--- src/rtl/hpu_task_dispatcher_pkg.sv ---
// Shared types and the round-robin search helper for the HPU task dispatcher.
// Descriptor layouts are defined here so the scheduler and the frontends share one definition.
package hpu_dispatch_pkg;

    localparam int unsigned MaxHpus = 64;

    typedef enum logic {
        Empty = 1'b0,
        Full  = 1'b1
    } dispatch_state_e;

    typedef struct packed {
        logic [31:0] handler_fun;
        logic [15:0] msgid;
        logic [31:0] pkt_ptr;
    } hpu_handler_task_t;

    typedef struct packed {
        logic [15:0] msgid;
        logic [31:0] pkt_ptr;
    } task_feedback_descr_t;

    typedef struct packed {
        logic       found;
        logic [5:0] idx;
    } rr_pick_t;

    // Scans num entries of mask starting at ptr, wrapping at num; returns the first set index.
    function automatic rr_pick_t rr_next_eligible(input logic [MaxHpus-1:0] mask,
                                                  input int unsigned ptr,
                                                  input int unsigned num);
        rr_pick_t    pick;
        int unsigned cand;
        logic [5:0]  cand_idx;
        pick = '0;
        for (int unsigned k = 0; k < MaxHpus; k++) begin
            cand = ptr + k;
            if (cand >= num) cand = cand - num;
            cand_idx = 6'(cand);
            if (k < num && !pick.found && mask[cand_idx]) begin
                pick.found = 1'b1;
                pick.idx   = cand_idx;
            end
        end
        return pick;
    endfunction

endpackage

--- src/rtl/hpu_task_dispatcher_if.sv ---
// Scheduler-side and HPU-side task/feedback streams of the dispatcher.
// master = dispatcher view, slave = scheduler plus frontends view.
interface hpu_task_dispatcher_if
    import hpu_dispatch_pkg::*;
#(
    parameter int unsigned NUM_HPUS = 8
);
    logic                                        task_valid_i;
    logic                                        task_ready_o;
    hpu_handler_task_t                           task_i;
    logic                 [NUM_HPUS-1:0]         hpu_active_i;
    logic                 [NUM_HPUS-1:0]         hpu_task_valid_o;
    logic                 [NUM_HPUS-1:0]         hpu_task_ready_i;
    hpu_handler_task_t                           hpu_task_o;
    logic                 [NUM_HPUS-1:0]         hpu_feedback_valid_i;
    logic                 [NUM_HPUS-1:0]         hpu_feedback_ready_o;
    task_feedback_descr_t [NUM_HPUS-1:0]         hpu_feedback_i;
    logic                                        feedback_valid_o;
    logic                                        feedback_ready_i;
    task_feedback_descr_t                        feedback_o;

    modport master (
        input  task_valid_i, task_i, hpu_active_i, hpu_task_ready_i,
               hpu_feedback_valid_i, hpu_feedback_i, feedback_ready_i,
        output task_ready_o, hpu_task_valid_o, hpu_task_o,
               hpu_feedback_ready_o, feedback_valid_o, feedback_o
    );

    modport slave (
        output task_valid_i, task_i, hpu_active_i, hpu_task_ready_i,
               hpu_feedback_valid_i, hpu_feedback_i, feedback_ready_i,
        input  task_ready_o, hpu_task_valid_o, hpu_task_o,
               hpu_feedback_ready_o, feedback_valid_o, feedback_o
    );
endinterface

--- src/rtl/hpu_task_dispatcher_rr.sv ---
// Round-robin picker: first requester at or after the pointer; once offered with i_enable
// the choice is held until i_ack, which also moves the pointer just past the winner.
module hpu_rr_select
    import hpu_dispatch_pkg::*;
#(
    parameter  int unsigned NUM_HPUS = 8,
    localparam int unsigned IdxWidth = $clog2(NUM_HPUS)
) (
    input  logic                clk_i,
    input  logic                rst_ni,
    input  logic [NUM_HPUS-1:0] i_req,
    input  logic                i_enable,
    input  logic                i_ack,
    output logic                o_valid,
    output logic [IdxWidth-1:0] o_idx
);
    logic [IdxWidth-1:0] r_ptr;
    logic [IdxWidth-1:0] r_lock_idx;
    logic                r_locked;
    rr_pick_t            w_pick;

    always_comb begin
        w_pick  = rr_next_eligible(MaxHpus'(i_req), 32'(r_ptr), NUM_HPUS);
        o_valid = w_pick.found;
        o_idx   = IdxWidth'(w_pick.idx);
        if (r_locked) begin
            o_valid = 1'b1;
            o_idx   = r_lock_idx;
        end
    end

    always_ff @(posedge clk_i or negedge rst_ni) begin
        if (!rst_ni) begin
            r_ptr      <= '0;
            r_lock_idx <= '0;
            r_locked   <= 1'b0;
        end else if (i_ack) begin
            r_locked <= 1'b0;
            r_ptr    <= (o_idx == IdxWidth'(NUM_HPUS - 1)) ? '0 : o_idx + 1'b1;
        end else if (o_valid && i_enable) begin
            r_locked   <= 1'b1;
            r_lock_idx <= o_idx;
        end
    end
endmodule

--- src/rtl/hpu_task_dispatcher.sv ---
// Dispatches scheduler tasks to idle active HPU frontends and merges their feedback.
// Optional statistics counter on tasks_dispatched_o is built when HPU_DISPATCH_STATS_EN is defined.
module hpu_task_dispatcher
    import hpu_dispatch_pkg::*;
#(
    parameter  int unsigned NUM_HPUS = 8,
    localparam int unsigned IdxWidth = $clog2(NUM_HPUS)
) (
    input  logic                  clk_i,
    input  logic                  rst_ni,
    hpu_task_dispatcher_if.master bus,
    output logic [NUM_HPUS-1:0]   busy_o,
    output logic [IdxWidth:0]     num_busy_o,
    output logic [31:0]           tasks_dispatched_o,
    output dispatch_state_e       dbg_state_o
);
    // Every stream transfers on a cycle where valid && ready; valid never waits on ready,
    // and an offered payload and target stay stable until that transfer.
    dispatch_state_e      r_state, w_state_next;
    hpu_handler_task_t    r_task;
    logic [NUM_HPUS-1:0]  r_busy;
    logic [IdxWidth:0]    r_num_busy;
    logic                 r_fb_valid;
    task_feedback_descr_t r_fb;

    logic [NUM_HPUS-1:0]  w_eligible, w_task_onehot, w_fb_onehot;
    logic [NUM_HPUS-1:0]  w_busy_set, w_busy_clr, w_busy_next;
    logic [IdxWidth-1:0]  w_task_idx, w_fb_idx;
    logic                 w_task_sel_valid, w_fb_sel_valid;
    logic                 w_dispatch_hs, w_task_load, w_fb_hs, w_fb_can_accept;

    assign w_eligible = bus.hpu_active_i & ~r_busy;

    hpu_rr_select #(.NUM_HPUS(NUM_HPUS)) u_task_rr (
        .clk_i    (clk_i),
        .rst_ni   (rst_ni),
        .i_req    (w_eligible),
        .i_enable (r_state == Full),
        .i_ack    (w_dispatch_hs),
        .o_valid  (w_task_sel_valid),
        .o_idx    (w_task_idx)
    );

    assign w_task_onehot        = w_task_sel_valid ? (NUM_HPUS'(1) << w_task_idx) : '0;
    assign bus.hpu_task_valid_o = (r_state == Full) ? w_task_onehot : '0;
    assign bus.hpu_task_o       = r_task;
    assign w_dispatch_hs        = |(bus.hpu_task_valid_o & bus.hpu_task_ready_i);

    always_comb begin
        w_state_next     = r_state;
        bus.task_ready_o = 1'b0;
        case (r_state)
            Empty: begin
                bus.task_ready_o = 1'b1;
                if (bus.task_valid_i) w_state_next = Full;
            end
            Full: begin
                bus.task_ready_o = w_dispatch_hs;
                if (w_dispatch_hs && !bus.task_valid_i) w_state_next = Empty;
            end
            default: w_state_next = Empty;
        endcase
    end

    assign w_task_load = bus.task_valid_i && bus.task_ready_o;

    // The single-entry feedback buffer accepts whenever it is empty or being drained.
    assign w_fb_can_accept = !r_fb_valid || bus.feedback_ready_i;

    hpu_rr_select #(.NUM_HPUS(NUM_HPUS)) u_fb_rr (
        .clk_i    (clk_i),
        .rst_ni   (rst_ni),
        .i_req    (bus.hpu_feedback_valid_i),
        .i_enable (w_fb_can_accept),
        .i_ack    (w_fb_hs),
        .o_valid  (w_fb_sel_valid),
        .o_idx    (w_fb_idx)
    );

    assign w_fb_onehot              = w_fb_sel_valid ? (NUM_HPUS'(1) << w_fb_idx) : '0;
    assign bus.hpu_feedback_ready_o = w_fb_can_accept ? w_fb_onehot : '0;
    assign w_fb_hs                  = |(bus.hpu_feedback_ready_o & bus.hpu_feedback_valid_i);
    assign bus.feedback_valid_o     = r_fb_valid;
    assign bus.feedback_o           = r_fb;

    assign w_busy_set  = w_dispatch_hs ? bus.hpu_task_valid_o : '0;
    assign w_busy_clr  = w_fb_hs ? bus.hpu_feedback_ready_o : '0;
    assign w_busy_next = (r_busy & ~w_busy_clr) | w_busy_set;

    always_ff @(posedge clk_i or negedge rst_ni) begin
        if (!rst_ni) begin
            r_state    <= Empty;
            r_task     <= '0;
            r_busy     <= '0;
            r_num_busy <= '0;
            r_fb_valid <= 1'b0;
            r_fb       <= '0;
        end else begin
            r_state    <= w_state_next;
            r_busy     <= w_busy_next;
            r_num_busy <= (IdxWidth + 1)'($countones(w_busy_next));
            if (w_task_load) r_task <= bus.task_i;
            if (w_fb_hs) begin
                r_fb_valid <= 1'b1;
                r_fb       <= bus.hpu_feedback_i[w_fb_idx];
            end else if (bus.feedback_ready_i) begin
                r_fb_valid <= 1'b0;
            end
        end
    end

    assign busy_o      = r_busy;
    assign num_busy_o  = r_num_busy;
    assign dbg_state_o = r_state;

`ifdef HPU_DISPATCH_STATS_EN
    logic [31:0] r_tasks_dispatched;
    always_ff @(posedge clk_i or negedge rst_ni) begin
        if (!rst_ni)            r_tasks_dispatched <= '0;
        else if (w_dispatch_hs) r_tasks_dispatched <= r_tasks_dispatched + 32'd1;
    end
    assign tasks_dispatched_o = r_tasks_dispatched;
`else
    assign tasks_dispatched_o = '0;
`endif
endmodule

--- src/flat_wrapper.sv ---
// flat-port wrapper written by rule: the top's interface ports become plain ports
module hpu_task_dispatcher_flat import hpu_dispatch_pkg::*;
#(
    parameter  int unsigned NUM_HPUS = 8,
    localparam int unsigned IdxWidth = $clog2(NUM_HPUS)
)
  (clk_i, rst_ni, busy_o, num_busy_o, tasks_dispatched_o, dbg_state_o, bus_task_valid_i, bus_task_i, bus_hpu_active_i, bus_hpu_task_ready_i, bus_hpu_feedback_valid_i, bus_hpu_feedback_i, bus_feedback_ready_i, bus_task_ready_o, bus_hpu_task_valid_o, bus_hpu_task_o, bus_hpu_feedback_ready_o, bus_feedback_valid_o, bus_feedback_o);
  hpu_task_dispatcher_if #(.NUM_HPUS(NUM_HPUS)) bus_i ();
  input  logic clk_i;
  input  logic rst_ni;
  output logic [NUM_HPUS-1:0] busy_o;
  output logic [IdxWidth:0] num_busy_o;
  output logic [31:0] tasks_dispatched_o;
  output dispatch_state_e dbg_state_o;
  input wire logic [$bits(bus_i.task_valid_i)-1:0] bus_task_valid_i;
  input wire logic [$bits(bus_i.task_i)-1:0] bus_task_i;
  input wire logic [$bits(bus_i.hpu_active_i)-1:0] bus_hpu_active_i;
  input wire logic [$bits(bus_i.hpu_task_ready_i)-1:0] bus_hpu_task_ready_i;
  input wire logic [$bits(bus_i.hpu_feedback_valid_i)-1:0] bus_hpu_feedback_valid_i;
  input wire logic [$bits(bus_i.hpu_feedback_i)-1:0] bus_hpu_feedback_i;
  input wire logic [$bits(bus_i.feedback_ready_i)-1:0] bus_feedback_ready_i;
  output wire logic [$bits(bus_i.task_ready_o)-1:0] bus_task_ready_o;
  output wire logic [$bits(bus_i.hpu_task_valid_o)-1:0] bus_hpu_task_valid_o;
  output wire logic [$bits(bus_i.hpu_task_o)-1:0] bus_hpu_task_o;
  output wire logic [$bits(bus_i.hpu_feedback_ready_o)-1:0] bus_hpu_feedback_ready_o;
  output wire logic [$bits(bus_i.feedback_valid_o)-1:0] bus_feedback_valid_o;
  output wire logic [$bits(bus_i.feedback_o)-1:0] bus_feedback_o;
  assign bus_i.task_valid_i = bus_task_valid_i;
  assign bus_i.task_i = bus_task_i;
  assign bus_i.hpu_active_i = bus_hpu_active_i;
  assign bus_i.hpu_task_ready_i = bus_hpu_task_ready_i;
  assign bus_i.hpu_feedback_valid_i = bus_hpu_feedback_valid_i;
  assign bus_i.hpu_feedback_i = bus_hpu_feedback_i;
  assign bus_i.feedback_ready_i = bus_feedback_ready_i;
  assign bus_task_ready_o = bus_i.task_ready_o;
  assign bus_hpu_task_valid_o = bus_i.hpu_task_valid_o;
  assign bus_hpu_task_o = bus_i.hpu_task_o;
  assign bus_hpu_feedback_ready_o = bus_i.hpu_feedback_ready_o;
  assign bus_feedback_valid_o = bus_i.feedback_valid_o;
  assign bus_feedback_o = bus_i.feedback_o;
  hpu_task_dispatcher #(.NUM_HPUS(NUM_HPUS)) u_core (.clk_i(clk_i), .rst_ni(rst_ni), .bus(bus_i), .busy_o(busy_o), .num_busy_o(num_busy_o), .tasks_dispatched_o(tasks_dispatched_o), .dbg_state_o(dbg_state_o));
endmodule
--- config.mk ---
export PLATFORM = asap7
export DESIGN_NAME = hpu_task_dispatcher_flat
export DESIGN_NICKNAME = d
export VERILOG_FILES = /design/src/rtl/hpu_task_dispatcher_pkg.sv /design/src/rtl/hpu_task_dispatcher_if.sv /design/src/rtl/hpu_task_dispatcher_rr.sv /design/src/rtl/hpu_task_dispatcher.sv /design/src/flat_wrapper.sv
export SDC_FILE = /design/constraint.sdc
export NUM_CORES = 1
export LEC_CHECK = 0
export BUFFER_PORTS_ARGS = -buffer_cell BUFx2_ASAP7_75t_R
export CORE_MARGIN = 0.75
export CORE_UTILIZATION = 30
export CORNER = WC
export DETAILED_ROUTE_END_ITERATION = 8
export HOLD_SLACK_MARGIN = 12.0
export PLACE_DENSITY = 0.56
export REMOVE_ABC_BUFFERS = 1
export SYNTH_ARGS = -nofsm -noshare
export SYNTH_HDL_FRONTEND = slang
export SYNTH_SLANG_ARGS = --single-unit
--- constraint.sdc ---
# times in ps, capacitances in fF
create_clock -name clk_i -period 1097 [get_ports clk_i]
set_clock_uncertainty 10 [all_clocks]
set_input_delay 219.4 -clock clk_i [delete_from_list [all_inputs] [get_ports clk_i]]
set_output_delay 219.4 -clock clk_i [all_outputs]
set_load 1 [all_outputs]
==> impl_metrics.prom, run 1 <==
# TYPE chip_impl_metric gauge
chip_impl_info{name="status",value="finished, violations left"} 1
chip_impl_info{name="violations_in_the_final_reports",value="negative setup slack"} 1
chip_impl_info{name="critical_path.cell_chain",value="BUFx3, XNOR2x2, AOI211x1, OR3x1, OA211x2, AND4x1, AND2x2, OR4x1, BUFx3, AO211x2, AO32x1, NAND2x1, OR2x2, BUFx3"} 1
chip_impl_metric{name="floorplan.die.height",unit="um"} 26.40
chip_impl_metric{name="final-hold-violation-count",unit=""} 0
chip_impl_info{name="critical_path.top_delay_family",value="simple AND/OR/NAND/NOR gates"} 1
chip_impl_metric{name="nets_final",unit=""} 2696
chip_impl_info{name="cpMaxStageDelayCell",value="DFFASRHQNx1_ASAP7_75t_R"} 1
chip_impl_metric{name="netlist_area",unit="um^2"} 186.0
chip_impl_metric{name="site_row_count",unit=""} 92
chip_impl_metric{name="finalInstanceArea",unit="um^2"} 251.3
chip_impl_info{name="grt_setup_unrepaired",value="true"} 1
chip_impl_metric{name="yosys_register_bits",unit=""} 156
chip_impl_metric{name="finalSetupTns",unit="ps"} -24.84
chip_impl_info{name="synth.top_cells.by_area",value="DFFASRHQNx1_ASAP7_75t_R (32%), AO22x1_ASAP7_75t_R (14%), OA21x2_ASAP7_75t_R (10%)"} 1
chip_impl_metric{name="max_freq",unit="MHz"} 891.4
chip_impl_metric{name="area_growth",unit="%"} 35.10
chip_impl_metric{name="drt_wl_total",unit="mm"} 6.342
chip_impl_metric{name="max_cap_viols",unit=""} 0
chip_impl_metric{name="grt_first_pass_wirelength",unit="mm"} 9.372
chip_impl_metric{name="final_min_period_over_clock_period",unit=""} 1.023
chip_impl_metric{name="grt_max_degree",unit=""} 97
chip_impl_metric{name="place_congestion",unit=""} 0.6240
chip_impl_metric{name="io-pin-count",unit=""} 683
chip_impl_metric{name="yosys_warnings",unit=""} 1
chip_impl_info{name="synth_top_cell_by_area",value="DFFASRHQNx1_ASAP7_75t_R"} 1
chip_impl_metric{name="dr_total_vias",unit=""} 17310
chip_impl_metric{name="clock_network_latency_to_the_later_pin_of_the_worst_skew_pair",unit="ps"} 119
chip_impl_metric{name="critPathBufInv",unit=""} 3
chip_impl_info{name="dominantRegCellSynth",value="DFFASRHQNx1_ASAP7_75t_R"} 1
chip_impl_metric{name="clock_slew_at_the_register_clock_pins_of_the_worst_setup_and_hold_paths",unit="ps"} 22
chip_impl_metric{name="async_flop_share",unit=""} 1.000
chip_impl_metric{name="drtPass1Iterations",unit=""} 4
chip_impl_metric{name="track_usage",unit=""} 0.1077
chip_impl_metric{name="dp_hpwl",unit="mm"} 5.080
chip_impl_info{name="synth_commonest_cells",value="AO22x1_ASAP7_75t_R (198), OA21x2_ASAP7_75t_R (185), INVx1_ASAP7_75t_R (165)"} 1
chip_impl_metric{name="timing.max_slew.rel_slack",unit=""} 0.2811
chip_impl_metric{name="io_buffer_count",unit=""} 650
chip_impl_info{name="setup.worst_path.start_class",value="register"} 1
chip_impl_metric{name="routed_via_density",unit=""} 7.219
chip_impl_metric{name="timing.final.ws_setup",unit="ps"} -24.84
chip_impl_metric{name="worstMarginPinSlew",unit="ps"} 230.0
chip_impl_info{name="timing.critical_path.to_type",value="primary output"} 1
chip_impl_metric{name="cts_max_path_buffers",unit=""} 2
chip_impl_metric{name="tritoncts_num_sinks",unit=""} 156
chip_impl_metric{name="placeableCoreArea",unit="um^2"} 618.4
chip_impl_metric{name="final-max-slew-violation-count",unit=""} 0
chip_impl_info{name="critPathMostFrequentCell",value="BUFx3_ASAP7_75t_R"} 1
chip_impl_metric{name="timing.final.crit_period",unit="ps"} 1122
chip_impl_metric{name="drt-wirelength-per-cell",unit="um"} 2.645
chip_impl_metric{name="synthesis.area_per_instance",unit="um^2"} 0.1318
chip_impl_metric{name="worstPathMaxFanout",unit=""} 5
chip_impl_metric{name="drt_drc_violations_left",unit=""} 0
chip_impl_info{name="leading_cell_type_by_number_of_instances_after_synthesis",value="AO22x1_ASAP7_75t_R"} 1
chip_impl_metric{name="synthDominantCellAreaShare",unit=""} 0.3179
chip_impl_metric{name="antenna_left",unit=""} 0
chip_impl_metric{name="fp.dieW",unit="um"} 26.40
chip_impl_metric{name="yosysSeqAreaShare",unit=""} 0.3179
chip_impl_info{name="cts_tree",value="built"} 1
chip_impl_metric{name="route.m4.wl",unit="um"} 876
chip_impl_metric{name="clock_h_tree_levels",unit=""} 4
chip_impl_metric{name="cts.hold.buffers_added",unit=""} 0
chip_impl_info{name="criticalPathCategory",value="register to primary output"} 1
chip_impl_metric{name="grt_pass1_vias",unit=""} 16550
chip_impl_metric{name="yosysUniqueCellTypes",unit=""} 43
chip_impl_metric{name="cts_made_buffers",unit=""} 17
chip_impl_metric{name="floorplan.initialDensity",unit=""} 0.3008
chip_impl_metric{name="drt-m2-wl",unit="mm"} 2.267
chip_impl_metric{name="fp.dieArea",unit="um^2"} 697.0
chip_impl_info{name="hp-class",value="register to register"} 1
chip_impl_info{name="clock_tree.root_cell",value="BUFx8_ASAP7_75t_R"} 1
chip_impl_metric{name="m3_length",unit="mm"} 2.767
chip_impl_metric{name="antenna_cells_inserted",unit=""} 0
chip_impl_metric{name="critical_path_arrival",unit="ps"} 892
chip_impl_metric{name="setup-violations-final",unit=""} 1
chip_impl_metric{name="timing.critical_path.required",unit="ps"} 868
chip_impl_metric{name="global_route.overflow_total",unit=""} 0
chip_impl_metric{name="worst_path_largest_cell_delay",unit="ps"} 125
chip_impl_metric{name="drive_above_1_share",unit=""} 0.4883
chip_impl_metric{name="worst-r2r-setup-slack",unit="ps"} 71
chip_impl_metric{name="placedInstanceArea",unit="um^2"} 240.6
chip_impl_metric{name="synth_cells",unit=""} 1411
chip_impl_metric{name="detailedRoute.firstIterationViolations",unit=""} 288
## timing repair
item / CTS / global route
setup buffers: 19 / 3
gates resized for setup: 14 / 5
setup endpoints to repair: 16 / 14
pin swaps: 20 / 8
## layer usage
metal,vias to the layer above,track usage
M7,-,0
M6,0,0
M5,2,0.04932
M4,399,0.05748
M3,1445,0.1962
M2,9052,0.2310
M1,6412,-
## kinds of logic (layout without fill, tap and decap cells)
kind of cell               count (synthesis)  after routing  share of synthesized area
other                                      2            188                  0.0004703
buffers and inverters                    308            925                    0.09969
xor gates and xnor gates                  23             23                    0.01983
adders and majority gates                  3              3                   0.003292
AOI/OAI and AO/OA                        616            616                     0.4076
and+or+nand+nor                          303            303                     0.1513
DFF                                      156            156                     0.3179
## state kept, by name, indices dropped and copies added (netlist names)
signal,cells
u_core.u_fb_rr.r_lock_idx,3
u_core.bus.hpu_task_o,80
u_core.bus.feedback_o,48
u_core.u_fb_rr.r_locked,1
u_core.u_fb_rr.r_ptr,3
u_core.dbg_state_o,1
u_core.u_task_rr.r_ptr,3
u_core.bus.feedback_valid_o,1
u_core.u_task_rr.r_locked,1
u_core.busy_o,8
u_core.u_task_rr.r_lock_idx,3
u_core.num_busy_o,4
## layout by cell type (no fill, tap or decap), types with 14 or more instances in the layout
master	instances
XNOR2x2_ASAP7_75t_R	16
TIEHIx1_ASAP7_75t_R	156
BUFx2_ASAP7_75t_R	689
DFFASRHQNx1_ASAP7_75t_R	156
OR4x1_ASAP7_75t_R	21
BUFx3_ASAP7_75t_R	21
NAND2x1_ASAP7_75t_R	119
TIELOx1_ASAP7_75t_R	32
OAI21x1_ASAP7_75t_R	112
AND3x1_ASAP7_75t_R	41
OA211x2_ASAP7_75t_R	23
AO21x1_ASAP7_75t_R	19
AOI211x1_ASAP7_75t_R	17
AND2x2_ASAP7_75t_R	47
BUFx16f_ASAP7_75t_R	16
AO22x1_ASAP7_75t_R	197
AND4x1_ASAP7_75t_R	14
OA21x2_ASAP7_75t_R	185
INVx1_ASAP7_75t_R	162
OR3x1_ASAP7_75t_R	19
## stage by stage
step | cells | worst slack [ps] | hold slack (ps) | util
CTS | 2395 | -18.16 | 72.56 | 0.4059
global placement | 2344 | -27.19 | 72.20 | 0.3891
finish | 2398 | -24.84 | 71.99 | 0.4064
detailed placement | 2344 | -42.03 | 72.00 | 0.3891
floorplan | 1455 | -736.3 | 69.06 | -
global route | 2398 | -44.58 | 74.33 | 0.4064
## layout make-up
class	instances	area, um^2
Fill cell	3131	367.1
Clock buffer	17	5.307
Clock inverter	15	3.193
Tie cell	188	8.223
Sequential cell	156	59.14
Timing Repair Buffer	727	54.31
Tap cell	184	5.365
Inverter	166	7.377
Multi-Input combinational cell	945	108.4
## final timing paths
check	start	endpoint	cells past startpoint
hold / removal	u_core.bus.feedback_o[18]	u_core.bus.feedback_o[18]	1
min in group asynchronous	rst_ni	u_core.bus.hpu_task_o[74]	1
setup reg to reg	u_core.u_task_rr.r_ptr[1]	u_core.num_busy_o[1]	17
setup / recovery	u_core.u_task_rr.r_ptr[1]	bus_task_ready_o	14
hold reg to reg	u_core.bus.feedback_o[18]	u_core.bus.feedback_o[18]	1
max in group asynchronous	rst_ni	u_core.bus.hpu_task_o[77]	2
Power of run 1 is left out: the tool's default activity adds up to more than one toggle a clock period on the data nets, which glitch-free logic cannot reach.
==> inputs of run 2 (changes only) <==
--- a/config.mk
+++ b/config.mk
@@ -6,12 +6,13 @@
 export NUM_CORES = 1
 export LEC_CHECK = 0
 export BUFFER_PORTS_ARGS = -buffer_cell BUFx2_ASAP7_75t_R
+export CORE_ASPECT_RATIO = 0.6
 export CORE_MARGIN = 0.75
 export CORE_UTILIZATION = 30
 export CORNER = WC
 export DETAILED_ROUTE_END_ITERATION = 8
 export HOLD_SLACK_MARGIN = 12.0
-export PLACE_DENSITY = 0.56
+export PLACE_DENSITY = 0.63
 export REMOVE_ABC_BUFFERS = 1
 export SYNTH_ARGS = -nofsm -noshare
 export SYNTH_HDL_FRONTEND = slang
==> impl_metrics.prom, run 2 (synthesized netlist as in run 1, its figures left out) <==
# TYPE chip_impl_metric gauge
chip_impl_metric{name="cts.hold.buffers_added",unit=""} 0
chip_impl_info{name="mostFrequentLayoutCell",value="BUFx2_ASAP7_75t_R"} 1
chip_impl_metric{name="final_min_period_over_clock_period",unit=""} 1.025
chip_impl_metric{name="antenna_cells_inserted",unit=""} 0
chip_impl_metric{name="drtPass1Iterations",unit=""} 4
chip_impl_info{name="timing.critical_path.to_type",value="primary output"} 1
chip_impl_info{name="cts_tree",value="built"} 1
chip_impl_metric{name="area_growth",unit="%"} 35.58
chip_impl_metric{name="nets_final",unit=""} 2716
chip_impl_metric{name="fp.dieArea",unit="um^2"} 699.5
chip_impl_metric{name="tritoncts_num_sinks",unit=""} 156
chip_impl_metric{name="timing.final.crit_period",unit="ps"} 1125
chip_impl_metric{name="timing.max_slew.rel_slack",unit=""} 0.1666
chip_impl_metric{name="site_row_count",unit=""} 71
chip_impl_metric{name="dp_worst_setup_slack",unit="ps"} -42.84
chip_impl_metric{name="final-max-slew-violation-count",unit=""} 0
chip_impl_metric{name="grt_max_degree",unit=""} 75
chip_impl_metric{name="rr_worst_depth",unit=""} 15
chip_impl_metric{name="seqCellArea",unit="um^2"} 59.14
chip_impl_metric{name="clock_h_tree_levels",unit=""} 4
chip_impl_info{name="hp-class",value="register to register"} 1
chip_impl_metric{name="track_usage",unit=""} 0.1119
chip_impl_metric{name="place_congestion",unit=""} 0.6445
chip_impl_metric{name="final-hold-violation-count",unit=""} 0
chip_impl_info{name="grt_setup_unrepaired",value="true"} 1
chip_impl_info{name="clock_tree.root_cell",value="BUFx8_ASAP7_75t_R"} 1
chip_impl_info{name="critical_path.cell_chain",value="BUFx10, XOR2x2, AOI211x1, OR3x1, OA211x2, AND3x1, OR4x1, OR4x1, BUFx3, AOI21x1, AO32x1, NAND2x1, OR2x2, BUFx3"} 1
chip_impl_metric{name="drive_above_1_share",unit=""} 0.4933
chip_impl_metric{name="filler_cell_count",unit=""} 3134
chip_impl_info{name="setup.worst_path.start_class",value="register"} 1
chip_impl_metric{name="finalInstanceArea",unit="um^2"} 252.2
chip_impl_metric{name="grt_pass1_vias",unit=""} 16860
chip_impl_metric{name="drt-wirelength-per-cell",unit="um"} 2.806
chip_impl_metric{name="timing.hold.ws",unit="ps"} 71.78
chip_impl_metric{name="worst_path_largest_cell_delay",unit="ps"} 107
chip_impl_metric{name="global_route.overflow_total",unit=""} 0
chip_impl_metric{name="dp_hpwl",unit="mm"} 5.416
chip_impl_metric{name="io_buffer_count",unit=""} 650
chip_impl_metric{name="cts_made_buffers",unit=""} 17
chip_impl_info{name="commonest_non_fill_non_tap_cells_in_the_layout",value="BUFx2_ASAP7_75t_R (704), AO22x1_ASAP7_75t_R (198), OA21x2_ASAP7_75t_R (185)"} 1
chip_impl_metric{name="placedInstanceArea",unit="um^2"} 241.6
chip_impl_metric{name="fp.dieW",unit="um"} 33.65
chip_impl_info{name="criticalPathCategory",value="register to primary output"} 1
chip_impl_metric{name="number_of_cells_on_the_worst_hold_path",unit=""} 1
chip_impl_metric{name="antenna_left",unit=""} 0
chip_impl_metric{name="worstMarginPinSlew",unit="ps"} 266.7
chip_impl_metric{name="max_freq",unit="MHz"} 889.1
chip_impl_metric{name="drt_drc_violations_left",unit=""} 0
chip_impl_metric{name="critical_path_arrival",unit="ps"} 895
chip_impl_info{name="cpMaxStageDelayCell",value="DFFASRHQNx1_ASAP7_75t_R"} 1
chip_impl_metric{name="floorplan.die.height",unit="um"} 20.79
chip_impl_metric{name="detailedRoute.firstIterationViolations",unit=""} 419
chip_impl_metric{name="drt_wl_total",unit="mm"} 6.769
chip_impl_metric{name="timing.final.ws_setup",unit="ps"} -27.71
chip_impl_metric{name="placeableCoreArea",unit="um^2"} 615.9
chip_impl_metric{name="clock_network_latency_to_the_later_pin_of_the_worst_skew_pair",unit="ps"} 116
chip_impl_metric{name="dr_total_vias",unit=""} 18480
chip_impl_info{name="status",value="finished, violations left"} 1
chip_impl_metric{name="timing.critical_path.required",unit="ps"} 868
chip_impl_metric{name="io-pin-count",unit=""} 683
chip_impl_metric{name="setup-violations-final",unit=""} 1
chip_impl_metric{name="worstPathMaxFanout",unit=""} 6
chip_impl_metric{name="routed_via_density",unit=""} 7.660
chip_impl_metric{name="multi_input_combinational_cell_area",unit="um^2"} 108.5
chip_impl_metric{name="cts_max_path_buffers",unit=""} 2
chip_impl_metric{name="clock_slew_at_the_register_clock_pins_of_the_worst_setup_and_hold_paths",unit="ps"} 21
chip_impl_metric{name="largest_reg_flops",unit=""} 80
chip_impl_info{name="violations_in_the_final_reports",value="negative setup slack"} 1
chip_impl_metric{name="grt_first_pass_wirelength",unit="mm"} 9.716
chip_impl_metric{name="max_cap_viols",unit=""} 0
chip_impl_metric{name="floorplan.initialDensity",unit=""} 0.3020
[run 2: cell count changes in the layout (fill, tap and decap cells not counted), sizes merged]
cell	previous run	this run
BUF	744	770
CKINVDC	7	2
INV	174	173
[run 2: per-layer routing]
| layer | track usage | wire length (um) | vias to the layer above |
|---|---|---|---|
| M1 | - | - | 6452 |
| M2 | 0.2638 | 2485 | 9675 |
| M3 | 0.1924 | 2763 | 1798 |
| M4 | 0.05738 | 1044 | 552 |
| M5 | 0.03976 | 476 | 0 |
| M6 | 0 | 0 | 0 |
| M7 | 0 | 0 | - |
[run 2: final timing paths]
path	start	end	slack, ps
max	u_core.u_task_rr.r_ptr[0]	bus_task_ready_o	-28
min	u_core.bus.feedback_o[28]	u_core.bus.feedback_o[28]	72
max reg2reg	u_core.u_fb_rr.r_ptr[1]	u_core.num_busy_o[1]	56
min reg2reg	u_core.bus.feedback_o[28]	u_core.bus.feedback_o[28]	72
max in group asynchronous	rst_ni	u_core.bus.feedback_o[37]	708
min in group asynchronous	rst_ni	u_core.bus.feedback_o[8]	91
[run 2: area by class of cell]
| type | count | area share |
|---|---|---|
| Timing Repair Buffer | 747 | 0.2231 |
| Clock inverter | 9 | 0.005261 |
| Multi-Input combinational cell | 945 | 0.4302 |
| Tie cell | 188 | 0.03260 |
| Inverter | 166 | 0.02914 |
| Sequential cell | 156 | 0.2345 |
| Clock buffer | 23 | 0.02463 |
| Tap cell | 178 | 0.02058 |
[run 2: stage by stage]
step / setup TNS (ps) / std cells / util
4_1_cts: -24.65 / 2395 / 0.4070
3_5_place_dp: -65.96 / 2350 / 0.3922
5_1_grt: -60.60 / 2412 / 0.4095
3_3_place_gp: -50.78 / 2350 / 0.3922
6_report: -27.71 / 2412 / 0.4095
2_1_floorplan: -62380 / 1455 / -
[run 2: worst max-delay path, delay by kind of cell (launching register included)]
family | cells | cell delay [ps]
simple gates | 6 | 303
flops | 1 | 107
buf+inv | 3 | 129
compound gates | 4 | 173
xor+xnor | 1 | 61
[run 2: timing repair]
action	CTS	global route
setup buffers	12	17
resized for setup	17	13
cloned	1	1
pin swaps	6	23
endpoints found under the setup margin	8	6
Power of run 2 is left out for the same reason.
